### config.mk
export PLATFORM = asap7
export DESIGN_NAME = lut_inverse_search
export DESIGN_NICKNAME = d
export VERILOG_FILES = /design/src/rtl/lut_inverse_search.sv
export SDC_FILE = /design/constraint.sdc
export NUM_CORES = 1
export LEC_CHECK = 0
export ABC_AREA = 1
export CAP_MARGIN = 0
export CORE_ASPECT_RATIO = 1.75
export CORE_UTILIZATION = 69
export CORNER = TC
export DETAILED_ROUTE_END_ITERATION = 8
export DONT_BUFFER_PORTS = 1
export PLACE_DENSITY = 0.88
export SYNTH_ARGS = -nofsm -noshare
export SYNTH_HDL_FRONTEND = slang
export SYNTH_SLANG_ARGS = --single-unit
### constraint.sdc
# times in ps, capacitances in fF
create_clock -name clk -period 4830 [get_ports clk]
set_input_delay 483 -clock clk [delete_from_list [all_inputs] [get_ports clk]]
set_output_delay 483 -clock clk [all_outputs]
set_load 2 [all_outputs]
### src/rtl/lut_inverse_search.sv
// lut_inverse_search: successive-approximation inverse of a monotonic table with fractional interpolation
module lut_inverse_search #(
    parameter int ADDR_W = 6,
    parameter int DATA_W = 8,
    parameter int FRAC_W = 2
) (
    input  logic                     clk,
    input  logic                     rst,
    input  logic                     tbl_we,
    input  logic [ADDR_W-1:0]        tbl_addr,
    input  logic [DATA_W-1:0]        tbl_data,
    input  logic                     in_valid,
    output logic                     in_ready,
    input  logic [DATA_W-1:0]        y_in,
    output logic                     out_valid,
    input  logic                     out_ready,
    output logic [ADDR_W+FRAC_W-1:0] x_out,
    output logic                     under,
    output logic                     over
);
    localparam int D  = 2 ** ADDR_W;
    localparam int W  = DATA_W + FRAC_W;
    localparam int BW = $clog2(ADDR_W + 1);
    localparam logic [FRAC_W-1:0] FMAX = '1;
    localparam logic [ADDR_W-1:0] IMAX = '1;

    typedef enum logic [1:0] {IDLE, SEARCH, FRAC, DONE} state_t;

    state_t            state;
    logic [DATA_W-1:0] t [D];
    logic [DATA_W-1:0] y_r;
    logic [ADDR_W-1:0] idx, cand, idx_n;
    logic [BW-1:0]     b;
    logic [W-1:0]      d, dy, q;
    logic [FRAC_W-1:0] frac;
    logic              is_under, is_over;

    always_comb begin
        cand     = idx | (ADDR_W'(1) << b);
        idx_n    = idx + ADDR_W'(1);
        d        = W'(t[idx_n]) - W'(t[idx]);
        dy       = W'(y_r) - W'(t[idx]);
        // a zero step only arises from a non-monotonic table; avoid an X divide
        q        = (d == '0) ? W'(FMAX) : (dy << FRAC_W) / d;
        frac     = (q > W'(FMAX)) ? FMAX : q[FRAC_W-1:0];
        is_under = t[0] > y_r;
        is_over  = !is_under && idx == IMAX;
    end

    always_ff @(posedge clk)
        if (tbl_we && state == IDLE) t[tbl_addr] <= tbl_data;

    always_ff @(posedge clk) begin
        if (rst) begin
            state     <= IDLE;
            in_ready  <= 1'b1;
            out_valid <= 1'b0;
            x_out     <= '0;
            under     <= 1'b0;
            over      <= 1'b0;
            y_r       <= '0;
            idx       <= '0;
            b         <= '0;
        end else begin
            case (state)
                IDLE: if (in_valid && in_ready) begin
                    y_r      <= y_in;
                    idx      <= '0;
                    b        <= BW'(ADDR_W - 1);
                    in_ready <= 1'b0;
                    state    <= SEARCH;
                end
                SEARCH: begin
                    if (t[cand] <= y_r) idx <= cand;
                    if (b == '0) state <= FRAC;
                    else b <= b - BW'(1);
                end
                FRAC: begin
                    under     <= is_under;
                    over      <= is_over;
                    x_out     <= is_under ? '0 : is_over ? {idx, {FRAC_W{1'b0}}} : {idx, frac};
                    out_valid <= 1'b1;
                    state     <= DONE;
                end
                DONE: if (out_ready) begin
                    out_valid <= 1'b0;
                    in_ready  <= 1'b1;
                    state     <= IDLE;
                end
                default: state <= IDLE;
            endcase
        end
    end
endmodule
==> impl_metrics.csv, run 1 <==
group,metric,value,unit
cells_and_area,nets,5982,
timing,finalHoldViolCount,0,
route,wl_per_cell,3.32,microns
route,wl,20.8,mm
worst_hold_path,hold_class,"reg2reg",
grt,grt_max_degree,141,
timing,grt_setup_unrepaired,"no",
critical_path,reg2reg_depth,73,
route,vias,57000,
yosys,yosys_most_used_dff,"DFFHQNx1",
cts,path_clk_slew,21,ps
cts,clock-sinks,549,
critical_path,crit_path_max_incr_delay,134,ps
grt,grt_util_all_layers,0.212,
yosys,synth_cell_types,43,
die,io_pins,39,
worst_hold_path,min_to,"x_out[0]",
cells_and_area,area_growth,-1.42,%
worst_hold_path,hp-start,"x_out[0]",
cts,clock_path_buffers,3,
cells_and_area,post-route-util,0.686,
cts,numCtsBuffers,28,
cells_and_area,regArea,160,sq um
die,core-area,0.00101,sq mm
route,viasPerCell,9.08,
critical_path,critPathSlowestCell,"DFFHQNx3",
timing,slew_headroom,0.0243,
yosys,async_flop_share,0,
placement,dp_cells,6224,
route,drtAntennaViolNets,0,
critical_path,critPathLaunchType,"flop",
cts,tritoncts,"done",
critical_path,critPathRequiredTime,4924,ps
yosys,syn_avg_cell_area,0.110,sq um
die,die_y,44.1,microns
placement,dpl.hpwl,13.8,mm
grt,grt_pass1_vias,51300,
status,status,"finished, final reports clean",
cts,cts_hold_buffers,0,
grt,grt_overflow_total,0,
die,rows,155,
cts,root_buffer,"BUFx8",
cells_and_area,multi_input_area,473,sq um
critical_path,critPathMaxFanout,44,
critical_path,worstReg2RegEnd,"x_out[0]",
cells_and_area,nFillCells,5308,
timing,finalCritPeriodShare,0.583,
critical_path,path_class,"reg2reg",
yosys,ys_seq_area_frac,0.229,
critical_path,crit_buf_inv,10,
die,die_x,26.1,microns
cts,cts_setup_buffers,0,
yosys,ys_seq_elements,549,
route,drt_iter0_markers,1293,
cts,clk_latency,113,ps
critical_path,reg2reg_from,"idx[0]",
yosys,syn_area,699,sq um
cts,cts_resized,0,
cells_and_area,final_cells,6276,
job,maxCapViolCount,0,
cells_and_area,drive_above_1_share,0.0823,
critical_path,worst_path_dominant_cell_family,"simple AND/OR/NAND/NOR gates",
timing,maxSlewViolCount,0,
timing,worst_pin_slew,312,ps
die,dieArea,0.00115,sq mm
grt,grt_pass1_wl,30.0,mm
timing,tns,0,ps
timing,finalCriticalPeriod,2816,ps
critical_path,arrival,2911,ps
cts,cts_max_level,1,
worst_hold_path,holdPathStages,2,
critical_path,worst-r2r-setup-slack,2014,ps
route,drc,0,
yosys,synthCells,6357,
timing,fmax,355,MHz
placement,placement.io_buffers,0,
yosys,syn-num-nets,6395,
die,start_util,0.695,
placement,globalplace.congestion,0.696,
timing,finalSetupViolations,0,
timing,clock_skew,15.1,ps
yosys,yosysWarningCount,1,
cells_and_area,diodes,0,
route,drt-pass1-iter-count,5,
critical_path,critPathCaptureType,"flop",
## flip-flops by register name (all words and copies together) (netlist names), named ones only
| register | count |
|---|---|
| b | 3 |
| idx | 6 |
| in_ready | 1 |
| out_valid | 1 |
| over | 1 |
| state | 2 |
| t | 512 |
| under | 1 |
| x_out | 8 |
| y_r | 8 |
## layout make-up
| cell class | instances | area share |
|---|---|---|
| multi-input combinational | 4696 | 0.686 |
| sequential | 549 | 0.232 |
| inverter | 612 | 0.0396 |
| clock buffer | 34 | 0.0155 |
| tap | 310 | 0.0131 |
| timing repair buffer | 57 | 0.00867 |
| clock inverter | 18 | 0.00465 |
## kinds of logic after synthesis
kind of cell,synth area share
AO/OA/AOI/OAI,0.373
XOR/XNOR,0.0131
adder cells (fa/ha/maj),0.00415
buffers and inverters,0.0948
flip-flops,0.229
AND/OR/NAND/NOR,0.286
## worst register-to-register path: cells and delay by family (launching register included)
kind,cells,stage delay [ps]
AND/OR/NAND/NOR,27,868
AO/OA/AOI/OAI,27,800
buffers and inverters,10,535
adder cells (fa/ha/maj),6,249
XOR/XNOR,3,212
flip-flops,1,134
## metal layers
layer	routed length [microns]	part of all wire	vias to the layer above	GRT usage
M5	2020	0.097	48	0.125
M2	4790	0.23	29700	0.386
M7	111	0.0053	-	0.00967
M4	3290	0.16	1130	0.0519
M3	10600	0.51	5834	0.462
M1	-	-	20300	-
M6	43	0.0021	24	0.000434
## cell usage after synthesis, drive strengths merged, types with 29 or more instances
library cell | number | area share
INV | 612 | 0.039
AND3 | 96 | 0.012
OA21 | 70 | 0.010
AO21 | 1199 | 0.15
OR3 | 70 | 0.0088
AOI22 | 107 | 0.022
NOR2 | 1098 | 0.14
XOR2 | 49 | 0.011
DFFHQN | 549 | 0.23
OA211 | 54 | 0.0090
AO32 | 29 | 0.0048
NOR3 | 136 | 0.031
AND2 | 76 | 0.0095
OR2 | 68 | 0.0085
NAND3 | 44 | 0.010
OAI22 | 33 | 0.0069
BUF | 500 | 0.056
AOI21 | 589 | 0.098
NAND2 | 522 | 0.066
OAI21 | 402 | 0.067
## worst max path at each step
stage / startpoint / to / slack, ps / depth (start not counted)
6_report: idx[0] / x_out[0] / 2014 / 73
2_1_floorplan: idx[2] / x_out[0] / 2642 / 80
4_1_cts: idx[0] / x_out[0] / 2090 / 73
5_1_grt: idx[0] / x_out[0] / 1954 / 75
3_5_place_dp: idx[0] / x_out[0] / 2091 / 73
3_3_place_gp: idx[0] / x_out[0] / 2140 / 73
## placed cells by master (no fill, tap or decap), types with 6 or more instances in the layout
cell type	count
AO21x1	1196
NOR2x1	1092
INVx1	594
AOI21x1	589
DFFHQNx1	543
NAND2x1	509
OAI21x1	402
NOR3x1	136
AOI22x1	107
AND3x1	95
AND2x2	76
OR3x1	70
OA21x2	70
OR2x2	68
OA211x2	54
XOR2x2	47
NAND3x1	44
BUFx3	43
OAI22x1	33
AO32x1	29
BUFx16f	25
NAND2x2	13
FAx1	11
BUFx6f	11
INVx2	9
INVx3	8
XNOR2x2	8
AO22x1	8
AOI211x1	7
OA22x2	7
NOR2x2	6
## stage by stage
step           hold WS [ps]  instance area [sq um]  worst slack, ps
6_report               69.9                    689             2014
3_5_place_dp           70.7                    676             2091
2_1_floorplan          63.7                    699             2642
4_1_cts                70.4                    689             2090
5_1_grt                71.5                    689             1954
3_3_place_gp           69.6                    676             2140
Power of run 1 is not shown: default switching activity piles up to over one toggle a cycle in this logic, so the estimate is an artifact.
==> run 2: changes to the inputs <==
--- a/config.mk
+++ b/config.mk
@@ -5,14 +5,14 @@
 export SDC_FILE = /design/constraint.sdc
 export NUM_CORES = 1
 export LEC_CHECK = 0
-export ABC_AREA = 1
+export ABC_AREA = 0
 export CAP_MARGIN = 0
 export CORE_ASPECT_RATIO = 1.75
-export CORE_UTILIZATION = 69
+export CORE_UTILIZATION = 58
 export CORNER = TC
 export DETAILED_ROUTE_END_ITERATION = 8
 export DONT_BUFFER_PORTS = 1
-export PLACE_DENSITY = 0.88
+export PLACE_DENSITY = 0.79
 export SYNTH_ARGS = -nofsm -noshare
 export SYNTH_HDL_FRONTEND = slang
 export SYNTH_SLANG_ARGS = --single-unit
==> constraint.sdc (replaced) <==
# times in ps, capacitances in fF
create_clock -name clk -period 2580 [get_ports clk]
set_input_delay 258 -clock clk [delete_from_list [all_inputs] [get_ports clk]]
set_output_delay 258 -clock clk [all_outputs]
set_load 2 [all_outputs]
==> impl_metrics.csv, run 2 <==
group,metric,value,unit
grt,grt_pass1_vias,44500,
yosys,synth_top_cell_by_area,"DFFHQNx1",
cells_and_area,nets,5139,
die,dieArea,0.00121,sq mm
cts,path_clk_slew,23,ps
placement,dpl.hpwl,13.1,mm
timing,finalHoldViolCount,0,
critical_path,reg2reg_from,"idx[1]",
yosys,async_flop_share,0,
cells_and_area,final_common_cell,"NAND2x1",
placement,place_area,599,sq um
cells_and_area,largest_reg_flops,512,
yosys,syn-num-nets,5547,
timing,grt_setup_unrepaired,"no",
die,io_pins,39,
yosys,syn_area,621,sq um
yosys,yosysWarningCount,1,
route,drtAntennaViolNets,0,
grt,grt_overflow_total,0,
yosys,synthCells,5509,
route,wl,19.0,mm
critical_path,critPathRequiredTime,2659,ps
critical_path,worstReg2RegEnd,"x_out[0]",
route,wl_m2,4.81,mm
cts,cts_resized,0,
route,drc,0,
power_and_ir_drop,p_per_area,2370,mW/mm^2
timing,tns,0,ps
worst_hold_path,min_to,"x_out[7]",
critical_path,worst-r2r-setup-slack,76,ps
cts,cts_hold_buffers,0,
cells_and_area,design_area,615,sq um
critical_path,critPathMaxFanout,102,
cts,clk_latency,90,ps
job,maxCapViolCount,0,
route,wl_m4,2.42,mm
cts,clock_path_buffers,3,
cts,numCtsBuffers,27,
placement,placement.io_buffers,0,
critical_path,cpMostUsedCell,"INVx1",
critical_path,critPathLaunchType,"flop",
cells_and_area,largest_register,"t",
timing,fmax,399,MHz
yosys,yosys_most_used_dff,"DFFHQNx1",
timing,maxSlewViolCount,99,
die,die_y,45.3,microns
status,status,"finished, violations left",
timing,finalCriticalPeriod,2504,ps
cts,tritoncts,"done",
timing,worst_pin_slew,459,ps
placement,globalplace.congestion,0.707,
route,wl_m3,9.87,mm
die,die_x,26.7,microns
cells_and_area,final_cell_mix,"NAND2x1 (868), OA211x2 (700), AO21x1 (654)",
cells_and_area,post-route-util,0.577,
cts,cts_setup_buffers,0,
yosys,ys_seq_elements,549,
yosys,synth.most_common_cell,"NAND2x1",
route,drt_iter0_markers,1492,
power_and_ir_drop,power_leakage,562,nW
timing,finalCritPeriodShare,0.971,
power_and_ir_drop,peakVddDrop,0.00117,V
yosys,synth_top_area_frac,0.258,
cells_and_area,drive_above_1_share,0.283,
route,maxUsedRoutingLayer,"M7",
worst_hold_path,holdPathStages,1,
grt,grt_max_degree,130,
yosys,yosys-top-cells-count,"NAND2x1 (868), OA211x2 (700), AO21x1 (655)",
cells_and_area,diodes,0,
yosys,syn_avg_cell_area,0.113,sq um
yosys,synth_cell_types,53,
grt,grt_util_all_layers,0.181,
die,rows,160,
cts,cts_max_level,1,
timing,finalSetupViolations,0,
grt,grt_pass1_wl,26.7,mm
worst_hold_path,hold_class,"reg2reg",
critical_path,reg2reg_depth,69,
critical_path,critPathCaptureType,"flop",
timing,holdWs,58.0,ps
die,core-area,0.00107,sq mm
yosys,synth_area_leaders,"DFFHQNx1 (26%), OA211x2 (13%), NAND2x1 (12%), AO21x1 (9.2%), NOR2x1 (6.2%)",
route,wl_per_cell,3.49,microns
die,start_util,0.582,
yosys,ys_seq_area_frac,0.258,
critical_path,crit_path_max_incr_delay,122,ps
route,drt-pass1-iter-count,6,
timing,slew_headroom,-0.435,
cts,clock-sinks,549,
power_and_ir_drop,finalPower,1.46,mW
critical_path,path_class,"reg2reg",
route,vias,51300,
cells_and_area,area_growth,-0.906,%
route,viasPerCell,9.42,
critical_path,arrival,2583,ps
timing,clock_skew,10.5,ps
cells_and_area,largestRegisters,"t x512, x_out x8, y_r x8",
status,violations,"max-slew violations",
cts,root_buffer,"BUFx16f",
critical_path,critPathSlowestCell,"DFFHQNx3",
worst_hold_path,hp-start,"x_out[7]",
[run 2: kinds of logic (layout without fill, tap and decap cells)]
| logic type | count (synthesis) | count (layout) | synth area share |
|---|---|---|---|
| AO/OA/AOI/OAI | 1836 | 1836 | 0.320 |
| XOR/XNOR | 65 | 65 | 0.0169 |
| flip-flops | 549 | 549 | 0.258 |
| AND/OR/NAND/NOR | 2126 | 2126 | 0.307 |
| adder cells (fa/ha/maj) | 32 | 32 | 0.00805 |
| buffers and inverters | 901 | 514 | 0.0906 |
[run 2: cell type report]
type                            count  area, sq um
Sequential cell                   549          160
Clock inverter                      6        0.685
Clock buffer                       44         15.4
Inverter                          400         17.7
Timing Repair Buffer               64         7.35
Tap cell                          320         9.33
Multi-Input combinational cell   4059          405
Fill cell                        5779          451
[run 2: stage by stage]
step           worst slack (ps)  std cells
4_1_cts                     159       5441
3_5_place_dp                164       5391
3_3_place_gp                183       5391
5_1_grt                    43.1       5442
2_1_floorplan               329       5509
6_report                   75.8       5442
[run 2: worst max-delay path by stage]
| stage | endpoint | depth (start not counted) | start |
|---|---|---|---|
| finish | x_out[0] | 69 | idx[1] |
| global route | x_out[0] | 72 | flop |
| CTS | x_out[0] | 73 | flop |
| detailed placement | x_out[0] | 73 | flop |
| global placement | x_out[0] | 73 | flop |
| floorplan | x_out[0] | 74 | flop |
[run 2: per-layer routing]
layer  global-route usage  vias to the layer above
M7                 0.0137                        -
M6                0.00165                       33
M5                 0.0991                       51
M4                 0.0363                      815
M3                  0.404                     4598
M2                  0.326                    27500
M1                      -                    18300
[run 2: power by group]
part	total, mW	internal, mW	switching (mW)
Combinational	0.821	0.402	0.418
Clock	0.229	0.134	0.0942
Sequential	0.409	0.342	0.0674
Total	1.46	0.878	0.580
[run 2: critical path, delay by kind of cell (launching register included)]
kind	cells	cell delay, ps
buffers and inverters	11	255
XOR/XNOR	5	167
AND/OR/NAND/NOR	18	583
adder cells (fa/ha/maj)	8	248
AO/OA/AOI/OAI	27	954
flip-flops	1	122
Power figures use the tool's default switching activity.
==> run 3: changes to the inputs <==
--- a/config.mk
+++ b/config.mk
@@ -8,11 +8,11 @@
 export ABC_AREA = 0
 export CAP_MARGIN = 0
 export CORE_ASPECT_RATIO = 1.75
-export CORE_UTILIZATION = 58
+export CORE_UTILIZATION = 50
 export CORNER = TC
 export DETAILED_ROUTE_END_ITERATION = 8
 export DONT_BUFFER_PORTS = 1
-export PLACE_DENSITY = 0.79
+export PLACE_DENSITY = 0.7
 export SYNTH_ARGS = -nofsm -noshare
 export SYNTH_HDL_FRONTEND = slang
 export SYNTH_SLANG_ARGS = --single-unit
==> impl_metrics.csv, run 3 (synthesized netlist as in run 2, its figures left out) <==
group,metric,value,unit
power_and_ir_drop,peakVddDrop,0.00211,V
die,dieArea,0.00139,sq mm
critical_path,crit_path_max_incr_delay,109,ps
timing,finalHoldViolCount,0,
grt,grt_overflow_total,0,
cells_and_area,largest_reg_flops,512,
timing,grt_setup_unrepaired,"no",
cells_and_area,nFillCells,6606,
power_and_ir_drop,power_leakage,563,nW
timing,maxSlewViolCount,171,
cts,numCtsBuffers,28,
cts,root_buffer,"BUFx16f",
cells_and_area,largestRegisters,"t x512, x_out x8, y_r x8",
route,maxUsedRoutingLayer,"M7",
cts,clock_path_buffers,3,
route,wl_m4,2.22,mm
route,viasPerCell,9.28,
die,die_x,28.6,microns
cells_and_area,area_growth,-0.176,%
status,status,"finished, violations left",
cts,cts_max_level,1,
die,die_y,48.6,microns
route,drt-pass1-iter-count,5,
route,drt_iter0_markers,1454,
die,start_util,0.503,
cts,tritoncts,"done",
timing,finalCriticalPeriod,2518,ps
cells_and_area,final_cell_mix,"NAND2x1 (868), OA211x2 (700), AO21x1 (654)",
die,core-area,0.00123,sq mm
critical_path,critPathCaptureType,"flop",
cts,clock-sinks,549,
cells_and_area,post-route-util,0.502,
route,drc,0,
route,wl,20.0,mm
cells_and_area,largest_register,"t",
timing,clock_skew,16.3,ps
grt,grt_pass1_wl,27.7,mm
cts,cts_hold_buffers,0,
job,maxCapViolCount,0,
timing,finalSetupViolations,0,
cts,path_clk_slew,18,ps
worst_hold_path,hold_class,"reg2reg",
critical_path,critPathMaxFanout,68,
critical_path,crit_buf_inv,12,
critical_path,critPathSlowestCell,"DFFHQNx3",
cts,clk_latency,98,ps
timing,finalCritPeriodShare,0.976,
route,vias,51600,
critical_path,critPathRequiredTime,2655,ps
timing,fmax,397,MHz
grt,grt_max_degree,114,
timing,worst_pin_slew,403,ps
critical_path,path_class,"reg2reg",
placement,placement.io_buffers,0,
power_and_ir_drop,p_per_area,2360,mW/mm^2
grt,grt_util_all_layers,0.163,
timing,tns,0,ps
cells_and_area,diodes,0,
status,violations,"max-slew violations",
cells_and_area,nets,5145,
route,wl_m3,10.8,mm
grt,grt_pass1_vias,43500,
placement,dpl.hpwl,13.5,mm
placement,globalplace.congestion,0.648,
route,drtAntennaViolNets,0,
route,wl_per_cell,3.60,microns
timing,slew_headroom,-0.260,
critical_path,worst_path_dominant_cell_family,"compound AO/OA/AOI/OAI gates",
die,rows,172,
critical_path,critPathLaunchType,"flop",
die,io_pins,39,
critical_path,arrival,2593,ps
route,wl_m2,5.50,mm
cells_and_area,drive_above_1_share,0.283,
cells_and_area,final_common_cell,"NAND2x1",
==> run 3: cell count changes in the layout (fill, tap and decap cells not counted), sizes merged <==
cell,previous run,this run
INV,406,414
BUF,108,103
CKINVDC,0,4
==> run 3: stage by stage <==
step	instance area, sq um	hold WS, ps	worst slack, ps	instances	total power [mW]
5_1_grt	620	61.5	2.19	5560	1.49
4_1_cts	620	59.0	101	5559	1.45
6_report	620	59.0	62.4	5560	1.46
3_5_place_dp	602	58.8	108	5507	1.22
2_1_floorplan	621	56.4	329	5509	1.14
3_3_place_gp	602	57.9	122	5507	1.22
==> run 3: final timing paths <==
path | startpoint | to | slack, ps | cells after the start
setup reg to reg | flop | x_out[0] | 62 | 73
hold / removal | x_out[7] | x_out[7] | 59 | 1
hold reg to reg | x_out[7] | x_out[7] | 59 | 1
setup / recovery | flop | x_out[0] | 62 | 73
==> run 3: repair_timing <==
action,in CTS,in global routing
setup endpoints to repair,0,1
setup buffers,0,1
resized for setup,0,2
==> run 3: layer usage <==
metal | up-vias | track usage
M1 | 18300 | -
M4 | 590 | 0.0289
M7 | - | 0.00427
M5 | 13 | 0.0713
M6 | 8 | 0.000310
M2 | 28500 | 0.300
M3 | 4183 | 0.382
==> run 3: final cells by class <==
type | instances | area (sq um) | area share
Clock buffer | 34 | 14.5 | 0.0234
Multi-Input combinational cell | 4059 | 405 | 0.653
Sequential cell | 549 | 160 | 0.258
Inverter | 400 | 17.7 | 0.0286
Clock inverter | 18 | 2.77 | 0.00447
Tap cell | 431 | 12.6 | 0.0203
Timing Repair Buffer | 69 | 7.44 | 0.0120
==> run 3: worst register-to-register path, delay by kind of cell, from the launching register on <==
| kind | cells | stage delay, ps |
|---|---|---|
| AOI/OAI and AO/OA | 28 | 965 |
| xor gates and xnor gates | 6 | 206 |
| adders and majority gates | 11 | 373 |
| buffers and inverters | 12 | 319 |
| DFF | 1 | 109 |
| and+or+nand+nor | 16 | 531 |
==> run 3: report_power, final <==
| part | leakage (nW) | switching (mW) | total [mW] | internal [mW] |
|---|---|---|---|---|
| combinational | 414 | 0.417 | 0.820 | 0.403 |
| clock | 26.3 | 0.101 | 0.234 | 0.133 |
| sequential | 122 | 0.0672 | 0.409 | 0.341 |
